===== src/rtl/traffic_phase_scheduler.sv =====
// Two-street intersection phase sequencer: tick prescaler, six-phase light FSM
// with per-street priority pre-emption/extension and a flashing-yellow night mode.
module traffic_phase_scheduler #(
   parameter int unsigned TICK_DIV  = 50000000,
   parameter int unsigned GREEN_T   = 25,
   parameter int unsigned YELLOW_T  = 3,
   parameter int unsigned ALLRED_T  = 1,
   parameter int unsigned MIN_GREEN = 5,
   parameter int unsigned PRI_HOLD  = 10
) (
   input  logic       clk,
   input  logic       rst_n,
   input  logic       pri_req_a,
   input  logic       pri_req_b,
   input  logic       night_mode,
   output logic [2:0] street_a,
   output logic       street_a_pri_lamp,
   output logic [2:0] street_b,
   output logic       street_b_pri_lamp,
   output logic       tick
);

   localparam int unsigned PW = (TICK_DIV > 1) ? $clog2(TICK_DIV) : 1;
   localparam logic [PW-1:0] PRE_MAX = PW'(TICK_DIV - 1);

   localparam logic [2:0] LAMP_RED = 3'b100;
   localparam logic [2:0] LAMP_YEL = 3'b010;
   localparam logic [2:0] LAMP_GRN = 3'b001;
   localparam logic [2:0] LAMP_OFF = 3'b000;

   typedef enum logic [2:0] {
      ALLRED_A = 3'd0,
      A_GREEN  = 3'd1,
      A_YELLOW = 3'd2,
      ALLRED_B = 3'd3,
      B_GREEN  = 3'd4,
      B_YELLOW = 3'd5,
      FLASH    = 3'd6
   } state_t;

   state_t        state, state_nxt;
   logic [7:0]    phase_cnt, cnt_nxt;
   logic          pri_mode, pri_nxt;
   logic          flash_on, flash_nxt;
   logic          pend_a, pend_b;
   logic          clr_a, clr_b;
   logic [PW-1:0] prescaler;
   logic [7:0]    dur;
   logic          done;
   logic          min_ok;

   assign tick = (prescaler == PRE_MAX);

   always_ff @(posedge clk or negedge rst_n) begin
      if (!rst_n) begin
         prescaler <= '0;
      end else if (tick) begin
         prescaler <= '0;
      end else begin
         prescaler <= prescaler + 1'b1;
      end
   end

   // Duration of the phase currently running; greens stretch to PRI_HOLD in priority mode.
   always_comb begin
      dur = 8'd1;
      case (state)
         ALLRED_A, ALLRED_B: dur = 8'(ALLRED_T);
         A_GREEN, B_GREEN:   dur = pri_mode ? 8'(PRI_HOLD) : 8'(GREEN_T);
         A_YELLOW, B_YELLOW: dur = 8'(YELLOW_T);
         default:            dur = 8'd1;
      endcase
   end

   assign done   = (phase_cnt == dur - 8'd1);
   assign min_ok = (phase_cnt >= 8'(MIN_GREEN - 1));

   always_comb begin
      state_nxt = state;
      cnt_nxt   = phase_cnt;
      pri_nxt   = pri_mode;
      flash_nxt = flash_on;
      clr_a     = 1'b0;
      clr_b     = 1'b0;
      if (tick) begin
         if (night_mode) begin
            if (state == FLASH) begin
               flash_nxt = !flash_on;
            end else begin
               state_nxt = FLASH;
               flash_nxt = 1'b1;
               cnt_nxt   = 8'd0;
               pri_nxt   = 1'b0;
            end
         end else begin
            cnt_nxt = phase_cnt + 8'd1;
            case (state)
               FLASH: begin
                  state_nxt = ALLRED_A;
                  cnt_nxt   = 8'd0;
                  pri_nxt   = 1'b0;
                  flash_nxt = 1'b0;
               end
               ALLRED_A: if (done) begin
                  state_nxt = A_GREEN;
                  cnt_nxt   = 8'd0;
                  pri_nxt   = pend_a;
                  clr_a     = pend_a;
               end
               // Own-street extension beats cross-street pre-emption; a priority green is never cut short.
               A_GREEN: begin
                  if (!pri_mode && pend_a) begin
                     pri_nxt = 1'b1;
                     cnt_nxt = 8'd0;
                     clr_a   = 1'b1;
                  end else if ((!pri_mode && pend_b && min_ok) || done) begin
                     state_nxt = A_YELLOW;
                     cnt_nxt   = 8'd0;
                     pri_nxt   = 1'b0;
                  end
               end
               A_YELLOW: if (done) begin
                  state_nxt = ALLRED_B;
                  cnt_nxt   = 8'd0;
               end
               ALLRED_B: if (done) begin
                  state_nxt = B_GREEN;
                  cnt_nxt   = 8'd0;
                  pri_nxt   = pend_b;
                  clr_b     = pend_b;
               end
               B_GREEN: begin
                  if (!pri_mode && pend_b) begin
                     pri_nxt = 1'b1;
                     cnt_nxt = 8'd0;
                     clr_b   = 1'b1;
                  end else if ((!pri_mode && pend_a && min_ok) || done) begin
                     state_nxt = B_YELLOW;
                     cnt_nxt   = 8'd0;
                     pri_nxt   = 1'b0;
                  end
               end
               B_YELLOW: if (done) begin
                  state_nxt = ALLRED_A;
                  cnt_nxt   = 8'd0;
               end
               default: begin
                  state_nxt = ALLRED_A;
                  cnt_nxt   = 8'd0;
                  pri_nxt   = 1'b0;
               end
            endcase
         end
      end
   end

   always_ff @(posedge clk or negedge rst_n) begin
      if (!rst_n) begin
         state     <= ALLRED_A;
         phase_cnt <= 8'd0;
         pri_mode  <= 1'b0;
         flash_on  <= 1'b0;
      end else begin
         state     <= state_nxt;
         phase_cnt <= cnt_nxt;
         pri_mode  <= pri_nxt;
         flash_on  <= flash_nxt;
      end
   end

   // Requests seen while the street already holds its priority green are absorbed.
   always_ff @(posedge clk or negedge rst_n) begin
      if (!rst_n) begin
         pend_a <= 1'b0;
         pend_b <= 1'b0;
      end else if (state == FLASH || state_nxt == FLASH) begin
         pend_a <= 1'b0;
         pend_b <= 1'b0;
      end else begin
         if (clr_a) begin
            pend_a <= 1'b0;
         end else if (pri_req_a && !(state == A_GREEN && pri_mode)) begin
            pend_a <= 1'b1;
         end
         if (clr_b) begin
            pend_b <= 1'b0;
         end else if (pri_req_b && !(state == B_GREEN && pri_mode)) begin
            pend_b <= 1'b1;
         end
      end
   end

   always_ff @(posedge clk or negedge rst_n) begin
      if (!rst_n) begin
         street_a          <= LAMP_RED;
         street_b          <= LAMP_RED;
         street_a_pri_lamp <= 1'b0;
         street_b_pri_lamp <= 1'b0;
      end else begin
         street_a          <= LAMP_RED;
         street_b          <= LAMP_RED;
         street_a_pri_lamp <= 1'b0;
         street_b_pri_lamp <= 1'b0;
         case (state)
            A_GREEN: begin
               street_a          <= LAMP_GRN;
               street_a_pri_lamp <= pri_mode;
            end
            A_YELLOW: street_a <= LAMP_YEL;
            B_GREEN: begin
               street_b          <= LAMP_GRN;
               street_b_pri_lamp <= pri_mode;
            end
            B_YELLOW: street_b <= LAMP_YEL;
            FLASH: begin
               street_a <= flash_on ? LAMP_YEL : LAMP_OFF;
               street_b <= flash_on ? LAMP_YEL : LAMP_OFF;
            end
            default: ;
         endcase
      end
   end

   // A green lamp may never coexist with a green or yellow on the cross street.
   always_ff @(posedge clk) begin
      if (rst_n) begin
         assert (!(street_a[0] && (|street_b[1:0])) && !(street_b[0] && (|street_a[1:0])));
      end
   end

endmodule


===== config.mk =====
export PLATFORM = ihp-sg13g2
export DESIGN_NAME = traffic_phase_scheduler
export DESIGN_NICKNAME = d
export VERILOG_FILES = /design/src/rtl/traffic_phase_scheduler.sv
export SDC_FILE = /design/constraint.sdc
export NUM_CORES = 1
export LEC_CHECK = 0
export BUFFER_PORTS_ARGS = -buffer_cell sg13g2_buf_4
export CORE_AREA = 18 18 109 112
export CTS_CLUSTER_SIZE = 6
export DETAILED_ROUTE_END_ITERATION = 8
export DIE_AREA = 0 0 127 130
export GPL_ROUTABILITY_DRIVEN = 0
export GPL_TIMING_DRIVEN = 0
export PLACE_DENSITY = 0.8
export RECOVER_POWER = 100
export SETUP_SLACK_MARGIN = 0.5
export SLEW_MARGIN = 20
export SYNTH_ARGS = -nofsm -noshare
export SYNTH_HDL_FRONTEND = slang
export SYNTH_SLANG_ARGS = --single-unit

===== constraint.sdc =====
create_clock -name clk -period 2 [get_ports clk]
set_input_delay 0.2 -clock clk [delete_from_list [all_inputs] [get_ports clk]]
set_output_delay 0.2 -clock clk [all_outputs]
set_load 0.005 [all_outputs]

# == Word level (Yosys, flattened, before mapping) ==
# Cells that the tools add are included.
# word_totals
register_bits,49
wordCells,111
input_bits,5
# op_classes
reduce_logical,25
order_cmp,1
n_addsub,3
eq_ne,15
mux,56
# op_table
op,n
8-bit 2-to-1 mux,7
3-bit 2-to-1 mux,11
1-bit 2-to-1 mux,27
"26-bit by 1-bit adder with 26-bit output, second input constant",1
"26-bit equality test, second input constant",1
26-bit 2-to-1 mux,1
8-bit case mux with 3 select lines,1
3-bit case mux with 3 select lines,2
3-bit case mux with 6 select lines,1
"3-bit equality test, second input constant",4
5-bit case mux with 2 select lines,1
"8-bit by 1-bit adder with 8-bit output, second input constant",1
8-bit equality test,1
"8-bit by 3-bit greater-or-equal comparator with 1-bit output, second input constant",1
1-bit logical AND,8
"4-bit != test, second input constant",2
"8-bit by 1-bit subtractor with 8-bit output, second input constant",1
7-bit AND reduction,1
"3-bit by 2-bit equality test with 1-bit output, second input constant",2
"3-bit != test, second input constant",2
3-bit nonzero test,2
5-bit 2-to-1 mux,1
1-bit case mux with 5 select lines,1
1-bit logical NOT,4
other kinds (11),16

# == Longest topological paths before layout ==
# Gate-level depths: netlist of the first run.
# depth
word_depth,14
depth_mapped,10
ltp_nobuf,8

# == Worst setup path before layout of the first run ==
# No wires, ideal clock.
# synth_timing
path_type,register -> register
from,reg state[1]
to,reg pend_a
stages_incl_launch_ff,10
synth_period_minus_slack_ns,1.520
path_buffers,1
arrival_ns,1.386
setup_slack_ns,0.480
setup_time_ns,0.135
t_required_ns,1.865
cell_sequence,dfrbpq_1 nand2b_2 mux2_1 xnor2_1 or4_2 buf_4 nor4_1 a221oi_1 and4_1 nor4_2
# synth_via
elab_chain_len,14
# synth_lines
element,line_no,source
start: declaration,41,"state_t state, state_nxt;"
start signal: assignment,164,state <= state_nxt;
3-bit equality test (tied with other cells),"67, 97",
2-bit OR reduction (on tied branches),--,
5-bit case mux with 2 select lines,67,case (state)
8-bit by 1-bit subtractor with 8-bit output,75,assign done = (phase_cnt == dur - 8'd1);
8-bit equality test,75,
1-bit logical OR (on tied branches),"137, 116",
3-bit 2-to-1 mux (on tied branches),"137, 116",
3-bit 2-to-1 mux (on tied branches),"133, 112",
3-bit case mux with 6 select lines,97,case (state)
3-bit 2-to-1 mux,86,if (night_mode) begin
3-bit 2-to-1 mux,85,if (tick) begin
3-bit equality test,176,end else if (state == FLASH || state_nxt == FLASH) begin
1-bit logical OR,176,
3-bit nonzero test (no line) / 1-bit 2-to-1 mux (equally long branches),--,
end signal: assignment,174,pend_a <= 1'b0;
end signal: assignment,177,pend_a <= 1'b0;
end signal: assignment,181,pend_a <= 1'b0;
end: declaration,45,"logic pend_a, pend_b;"
# Several ways; a longest one is shown, not always the timed one.
# A chain may end at the register's enable or synchronous reset.

# == Final worst setup path of the first run ==
# layout_timing
from,reg state[2]
to,reg pend_a
# Same word-level chain as after synthesis.

==> results of run 1 <==
-- synthesized netlist by cell type (all sizes together) --
master  count
a21o        4
a21oi      14
a221oi      3
a22oi       6
and2        6
and4        3
buf         9
dfrbpq     49
inv        17
mux2        2
nand2      38
nand2b     13
nand3      13
nand3b      3
nand4      10
nor2       27
nor2b       7
nor3       12
nor4        9
o21ai      20
or2         3
or3         3
or4         3
xnor2      20
xor2        6
-- flip-flops by register name, summed over array words and instances, names as in the netlist --
name               flops
flash_on               1
pend_a                 1
pend_b                 1
phase_cnt              8
prescaler             26
pri_mode               1
state                  3
street_a               3
street_a_pri_lamp      1
street_b               3
street_b_pri_lamp      1
-- worst max path at each step --
stage,startpoint,end,slack (ns),cells after the start
6_report,state[2],pend_a,0.31,10
5_1_grt,prescaler[12],pend_a,0.17,9
4_1_cts,state[0],pend_a,0.41,11
3_5_place_dp,pri_mode,pend_a,0.20,10
3_3_place_gp,state[1],pend_a,0.26,8
2_1_floorplan,phase_cnt[5],pend_a,0.51,8
-- worst register-to-register path, delay by kind of cell (launching register included) --
family	cells	stage delay, ns
compound gates	1	0.17
xor+xnor	1	0.14
buf+inv	3	0.31
flops	1	0.17
simple gates	5	0.77
-- report_power, final --
| group | internal (W) | switching (W) | total [W] |
|---|---|---|---|
| clock network | 0.000177 | 0.000226 | 0.000403 |
| logic | 0.0000210 | 0.0000298 | 0.0000509 |
| registers | 0.00130 | 0.00000389 | 0.00130 |
-- cell type report --
class,count,area [sq um],area share [%]
Inverter,17,99.8,1.70
Buffer,9,123,2.10
Clock inverter,7,38.1,0.650
Timing Repair Buffer,83,709,12.1
Multi-Input combinational cell,225,2340,39.9
Clock buffer,9,131,2.23
Sequential cell,49,2430,41.4
-- repair_timing --
action / CTS / global route
cloned: 0 / 0
setup buffers: 26 / 32
gates resized for setup: 18 / 27
setup endpoints to repair: 27 / 25
pin swaps: 22 / 20
-- cell families after synthesis --
group / Yosys count / share of synthesized area (%)
AO/OA/AOI/OAI: 47 / 9.49
XOR/XNOR: 26 / 7.66
buffers and inverters: 26 / 5.12
flip-flops: 49 / 48.7
multiplexers: 2 / 0.736
AND/OR/NAND/NOR: 150 / 28.3
-- metal layers --
layer	up-vias	global-route usage (%)	part of all wire [%]	routed length [um]
Metal5	-	0	0.055	5
Metal4	2	0.195	7.9	722
Metal3	117	11.9	43	3930
Metal2	1161	18.2	49	4430
Metal1	1270	-	-	-
-- through the flow --
step	utilization, %	hold WS (ns)	cell area (sq um)
2_1_floorplan	-	0.260	4980
3_3_place_gp	62.6	0.271	5150
3_5_place_dp	63.7	0.273	5240
4_1_cts	69.2	0.170	5700
5_1_grt	71.3	0.165	5870
6_report	71.3	0.184	5870
==> impl_metrics.yaml, run 1 <==
outcome:
  outcome: "completed"
floorplan:
  coreArea_sq_mm: 0.00823
  initial_core_util_pct: 59.9
  ioPinCount: 14
  rows: 24
  die_w_um: 127
  tap_cells: 0
  die_h_um: 130
  die-area_sq_mm: 0.0165
min_path:
  hold_path_depth: 3
  hold_path_class: "primary input to flip-flop"
  hold-path-endpoint: "pend_a"
  hold_start: "pri_req_a"
yosys:
  syn-cell-area_sq_mm: 0.00493
  ys_seq_area_share_pct: 48.7
  yosysUniqueCellTypes: 35
  netlist_top_cells_area: "dfrbpq_1, xnor2_1, nand2_1"
  synth_top_area_share_pct: 48.7
  syn_nets: 305
  ys_warn_count: 1
  synth-seq-cells: 49
  syn_area_per_cell_sq_um: 16.4
  synth_area_leader_cell: "dfrbpq_1"
  netlist_instances: 300
critical_path:
  cp.arrival_ns: 1.80
  worstPathCellList: "buf_1 > xnor2_1 > buf_4 > nor4_1 > nor2b_2 > or4_2 > buf_8 > a221oi_1 > and4_2 > nor4_2"
  reg2regPathDepth: 10
  crit_path_max_fanout: 6
  crit_path_start_kind: "flip-flop"
  path_class: "flip-flop to flip-flop"
  critical_path_buf_inv_count: 3
  r2r-start: "state[2]"
  slowest_delay_ns: 0.26
  worstPathRequired_ns: 2.11
  worst_path_max_delay_cell: "or4_2"
  cp-end-kind: "flip-flop"
  r2r_slack_ns: 0.31
  r2r_end: "pend_a"
  cpLargestDelayFamily: "simple AND/OR/NAND/NOR gates"
clocking:
  ctsRootBufferMaster: "buf_4"
  clockBufferDepth: 2
  worstSkewPairLatency_ns: 0.23
  cts-htree-levels: 3
  numCtsBuffers: 9
  clkSlewWorstSetupHoldPaths_ns: 0.05
  cts_tree: "done"
  hold_buffers: 0
  cts.sinks: 49
timing:
  drv_fanout: 0
  min_period_ns: 1.69
  post-route-period-util_pct: 84.6
  finalClockSkew_ns: 0.00952
  tightest_slew_ns: 0.251
  setup_tns_ns: 0
  slew_headroom_pct: 90.0
  setup_viol: 0
  max_freq_mhz: 591
  drv_slew: 0
  final.setup.worst_slack_ns: 0.308
  rsz0062_at_grt: "true"
  hold_viol: 0
finish:
  final_cell_mix: "buf_1, nand2_1, dfrbpq_1"
  drive_above_1_share_pct: 15.0
  syn2layout_area_growth_pct: 19.0
  diodes: 0
  fillers: 374
  layout_commonest_cell: "buf_1"
  fin_nets: 399
  stdcell_count: 399
routing:
  first_iter_violations: 170
  drt-total-wl_mm: 9.09
  drtAntennaViolNets: 0
  first_pass_iters: 5
  vias: 2550
  wire_per_inst_um: 22.8
  via_per_inst: 6.39
  drc: 0
pwr:
  p_per_area_mw_per_mm2: 300
  p_leak_nw: 181
  vdd_drop_max_mv: 5.78
  power_w: 0.00176
global_routing:
  grt_pass1_vias: 2363
  grt_usage_pct: 7.41
  antenna_found_initial: 0
  overflow: 0
  grt_pass1_wl_mm: 14.0
  grt_max_degree: 9
job:
  maxCapViolCount: 0
place:
  placed_cells: 325
  portBuffers: 12
  preCtsSetupSlack_ns: 0.203
  dpl.hpwl_mm: 5.81
Power figures use the tool's default switching activity.
==> inputs of run 2 (changes only) <==
Settings changed: CORE_AREA 18 18 109 112 to 18 18 114 117, DIE_AREA 0 0 127 130 to 0 0 132 135, PLACE_DENSITY 0.8 to 0.76.
Clock period 2 ns to 1.5 ns, I/O delays scaled along.
==> run 2 against run 1 <==
  * The flow now finishes with violations (setup timing)
  * Sequential power is 34% higher
  * Count of clock-buffer cells in the layout stayed put
  * Via count is 0.82% lower
  * Sequential share of layout area is 2.7 points lower
  * Critical endpoint is now pend_b
  * Highest routed layer unchanged
==> impl_metrics.yaml, run 2 (same netlist as run 1, synthesis figures left out) <==
outcome:
  outcome: "finished with violations"
  violations: "setup timing"
timing:
  rsz0062_at_grt: "true"
  hold_viol: 0
  drv_slew: 0
  tightest_slew_ns: 0.278
  finalClockSkew_ns: 0.00664
  setup_viol: 18
  slew_headroom_pct: 88.9
  post-route-period-util_pct: 113
  max_freq_mhz: 588
  final.setup.worst_slack_ns: -0.201
  min_period_ns: 1.70
  drv_fanout: 0
place:
  portBuffers: 12
  dpl.hpwl_mm: 5.97
  preCtsSetupSlack_ns: -0.345
  place_area_sq_mm: 0.00529
  placed_cells: 326
floorplan:
  initial_core_util_pct: 54.6
  rows: 25
  die-area_sq_mm: 0.0178
  die_h_um: 135
  die_w_um: 132
  tap_cells: 0
  ioPinCount: 14
  coreArea_sq_mm: 0.00903
global_routing:
  grt_max_degree: 9
  overflow: 0
  antenna_found_initial: 0
  grt_usage_pct: 7.53
  grt_pass1_vias: 2440
  grt_pass1_wl_mm: 14.9
pwr:
  vdd_drop_max_mv: 5.17
  p_per_area_mw_per_mm2: 375
  p_leak_nw: 211
min_path:
  hold_path_class: "primary input to flip-flop"
finish:
  reg_top3: "prescaler (26), phase_cnt (8)"
  fin_nets: 404
  fillers: 429
  final_cell_mix: "buf_1, dfrbpq_1, nand2_1"
  largest_reg_flops: 26
  fin_area_sq_mm: 0.00627
  layout_commonest_cell: "buf_1"
  largest_register: "prescaler"
  syn2layout_area_growth_pct: 27.2
  diodes: 0
  drive_above_1_share_pct: 24.5
  stdcell_count: 404
routing:
  drt-total-wl_mm: 9.77
  first_iter_violations: 237
  first_pass_iters: 4
  drtAntennaViolNets: 0
  vias: 2529
  wl_metal3_mm: 3.84
  wire_per_inst_um: 24.2
  via_per_inst: 6.26
  wl_metal2_mm: 5.16
  dr_wl_metal4_um: 751
  drc: 0
clocking:
  cts_tree: "done"
  numCtsBuffers: 9
  ctsRootBufferMaster: "buf_4"
  clkSlewWorstSetupHoldPaths_ns: 0.05
  clockBufferDepth: 2
  cts.sinks: 49
  worstSkewPairLatency_ns: 0.23
  cts-htree-levels: 3
critical_path:
  worstPathRequired_ns: 1.60
  crit_path_start_kind: "flip-flop"
  cp.arrival_ns: 1.80
  cp-end-kind: "flip-flop"
  path_class: "flip-flop to flip-flop"
  crit_path_max_fanout: 3
job:
  maxCapViolCount: 0
[run 2: changes by cell type in the layout (fill, tap and decap cells not counted), moves of 5 or more]
cell / change
buf_8: +10
nor2_2: +14
buf_1: -11
nand2_2: +5
nand2_1: -5
nor2_1: -14
[run 2: final cells by class]
type,instances,area (sq um),area share (%)
inverters,17,96.2,1.53
repair buffers,88,918,14.6
plain buffers,9,198,3.15
flip-flops and latches,49,2430,38.7
clock inverters,7,38.1,0.608
clock buffers,9,131,2.08
multi-input cells,225,2460,39.3
[run 2: path summary, 6_finish.rpt]
path                         startpoint  slack, ns  depth (start not counted)       endpoint
min reg2reg                prescaler[6]       0.29                          1   prescaler[6]
max                            state[0]      -0.20                         12         pend_b
max in group asynchronous         rst_n       0.62                          4  prescaler[17]
min in group asynchronous         rst_n       0.54                          3   phase_cnt[4]
min                           pri_req_a       0.14                          3         pend_a
max reg2reg                    state[0]      -0.20                         12         pend_b
[run 2: worst max-delay path, cell delays in order (launching register included)]
cell,delay [ns]
dfrbpq_2,0.20
buf_8,0.08
buf_16,0.07
xnor2_1,0.11
buf_2,0.10
nor4_2,0.11
nor2b_2,0.07
nor4_2,0.21
buf_1,0.13
a221oi_1,0.08
a21oi_1,0.12
and4_1,0.23
nor3_1,0.06
[run 2: layer usage]
layer / vias up / global-route usage [%] / part of all wire (%)
Metal1: 1279 / - / -
Metal2: 1133 / 20.9 / 53
Metal3: 115 / 10.3 / 39
Metal4: 2 / 0.519 / 7.7
Metal5: - / 0 / 0.15
[run 2: through the flow]
step / utilization (%) / TNS [ns] / power (W) / hold WS [ns]
2_1_floorplan: - / 0 / 0.00179 / 0.247
3_3_place_gp: 57.5 / -0.693 / 0.00182 / 0.261
3_5_place_dp: 58.7 / -2.64 / 0.00183 / 0.266
4_1_cts: 67.6 / -0.922 / 0.00236 / 0.120
5_1_grt: 69.5 / -4.54 / 0.00242 / 0.118
6_report: 69.5 / -1.67 / 0.00235 / 0.136
[run 2: where the power goes]
part / switching (W) / internal (W)
Clock: 0.000295 / 0.000235
Sequential: 0.00000545 / 0.00174
Combinational: 0.0000426 / 0.0000356
Total: 0.000343 / 0.00201
[run 2: what timing repair did]
item                                    4_1_cts  5_1_grt
hold buffers                                  0        0
gates resized for setup                      47       20
endpoints found under the setup margin       35       38
pin swaps                                    32       26
setup buffers                                49       13
==> inputs of run 3 (changes only) <==
Settings changed: TNS_END_PERCENT set to 50.
==> run 3 against run 2 <==
  * The run still ends with setup timing unresolved
  * Hold slack worse by 0.0078 ns
  * Final cell count decreased by 1.5%
  * Critical path depth down 2
  * Sequential share of layout area up 0.38 points
  * Clock power barely moved
  * Sequential power barely moved
  * Highest routed layer unchanged
  * Clock skew hardly changed
  * Power barely moved
  * Routed wire length fell by 5.8%
  * Flip-flop and latch count did not move
  * Final area shrank 1.1%
  * Global-route usage fell by 0.13 points
==> impl_metrics.yaml, run 3 (same netlist as run 1, synthesis figures left out) <==
outcome:
  outcome: "finished with violations"
  violations: "setup timing"
routing:
  first_iter_violations: 174
  drtAntennaViolNets: 0
  drc: 0
  drt-total-wl_mm: 9.20
  vias: 2486
  via_per_inst: 6.25
  first_pass_iters: 4
  wire_per_inst_um: 23.1
clocking:
  worstSkewPairLatency_ns: 0.24
  clkSlewWorstSetupHoldPaths_ns: 0.05
  clockBufferDepth: 2
  numCtsBuffers: 9
  cts_tree: "done"
  ctsRootBufferMaster: "buf_4"
  cts.sinks: 49
  hold_buffers: 0
  cts-htree-levels: 3
job:
  maxCapViolCount: 0
finish:
  reg_top3: "prescaler (26), phase_cnt (8)"
  fin_nets: 398
  layout_commonest_cell: "buf_1"
  drive_above_1_share_pct: 24.6
  largest_register: "prescaler"
  final_cell_mix: "buf_1, dfrbpq_1, nand2_1"
  syn2layout_area_growth_pct: 25.8
  largest_reg_flops: 26
  fillers: 410
  diodes: 0
critical_path:
  cp-end-kind: "flip-flop"
  worstPathCellList: "buf_8 > buf_16 > xnor2_1 > or2_1 > o21ai_1 > or4_2 > buf_8 > a221oi_1 > and4_1 > nor3_1"
  crit_path_start_kind: "flip-flop"
  slowest_delay_ns: 0.27
  worst_path_max_delay_cell: "or4_2"
  cp.arrival_ns: 1.80
  cpMostUsedCell: "buf_8"
  worstPathRequired_ns: 1.62
  path_class: "flip-flop to flip-flop"
  critical_path_buf_inv_count: 3
  crit_path_max_fanout: 6
  cpLargestDelayFamily: "simple AND/OR/NAND/NOR gates"
  r2r-start: "state[0]"
  setup.worst_path.start: "state[0]"
  r2r_slack_ns: -0.18
timing:
  slew_headroom_pct: 89.7
  drv_slew: 0
  max_freq_mhz: 594
  tightest_slew_ns: 0.259
  min_period_ns: 1.68
  post-route-period-util_pct: 112
  rsz0062_at_grt: "true"
  hold_ws_ns: 0.128
  final.setup.worst_slack_ns: -0.183
  finalClockSkew_ns: 0.00675
  drv_fanout: 0
  setup_viol: 14
  hold_viol: 0
floorplan:
  die_w_um: 132
  tap_cells: 0
  die-area_sq_mm: 0.0178
  die_h_um: 135
  ioPinCount: 14
  initial_core_util_pct: 54.6
  rows: 25
  coreArea_sq_mm: 0.00903
pwr:
  p_int_w: 0.00201
  p_switching_w: 0.000344
  power_frac_seq_pct: 74.1
  p_per_area_mw_per_mm2: 379
  power_frac_comb_pct: 3.3
  p_leak_nw: 219
  pwr-share-clk_pct: 22.7
  switching_share_pct: 14.6
  vdd_drop_max_mv: 3.48
place:
  preCtsSetupSlack_ns: -0.336
  dpl.hpwl_mm: 5.88
  portBuffers: 12
global_routing:
  overflow: 0
  antenna_found_initial: 0
  grt_pass1_vias: 2460
  grt_max_degree: 9
  grt_usage_pct: 7.40
  grt_pass1_wl_mm: 14.9
min_path:
  hold_start: "pri_req_a"
  hold_path_class: "primary input to flip-flop"
## run 3: per-layer routing
metal	global-route usage, %	part of all wire [%]	vias to the layer above	wire length, um
Metal1	-	-	1260	-
Metal3	10.6	41	91	3820
Metal5	0	0.076	-	7
Metal4	0	4.8	4	446
Metal2	20.4	54	1131	4930
## run 3: worst min-delay path: stages
cell	delay, ns
buf_4	0.06
a21oi_1	0.08
nor4_2	0.05
## run 3: timing repair
item                       in CTS  in global routing
setup buffers                  50                  6
gates resized for setup        47                 18
setup endpoints to repair      35                 36
pin swaps                      48                 36
## run 3: area by class of cell
class	count	area [sq um]	area share (%)
Buffer	9	183	2.96
Clock inverter	7	38.1	0.615
Timing Repair Buffer	82	869	14.0
Multi-Input combinational cell	225	2460	39.6
Inverter	17	99.8	1.61
Sequential cell	49	2420	39.1
Clock buffer	9	131	2.11
## run 3: final timing paths
check | endpoint | cells after the start
max in group asynchronous | prescaler[19] | 4
min | pend_a | 3
max reg2reg | pend_b | 10
min in group asynchronous | phase_cnt[4] | 3
min reg2reg | prescaler[6] | 1
max | pend_b | 10
## run 3: power by group through the flow
stage	Combinational (W)	Sequential, W	Clock [W]
finish	0.0000765	0.00174	0.000533
global route	0.0000837	0.00174	0.000588
CTS	0.0000774	0.00174	0.000541
detailed placement	0.0000666	0.00176	0
global placement	0.0000588	0.00176	0
floorplan	0.0000274	0.00176	0
## run 3: through the flow
stage | cells | total power [W] | instance area, sq um | setup TNS [ns] | utilization [%]
2_1_floorplan | 300 | 0.00179 | 5010 | 0 | -
3_3_place_gp | 312 | 0.00182 | 5190 | -0.794 | 57.4
3_5_place_dp | 326 | 0.00183 | 5290 | -2.51 | 58.6
4_1_cts | 392 | 0.00236 | 6050 | -0.833 | 67.0
5_1_grt | 398 | 0.00241 | 6200 | -3.26 | 68.7
6_report | 398 | 0.00235 | 6200 | -1.45 | 68.7
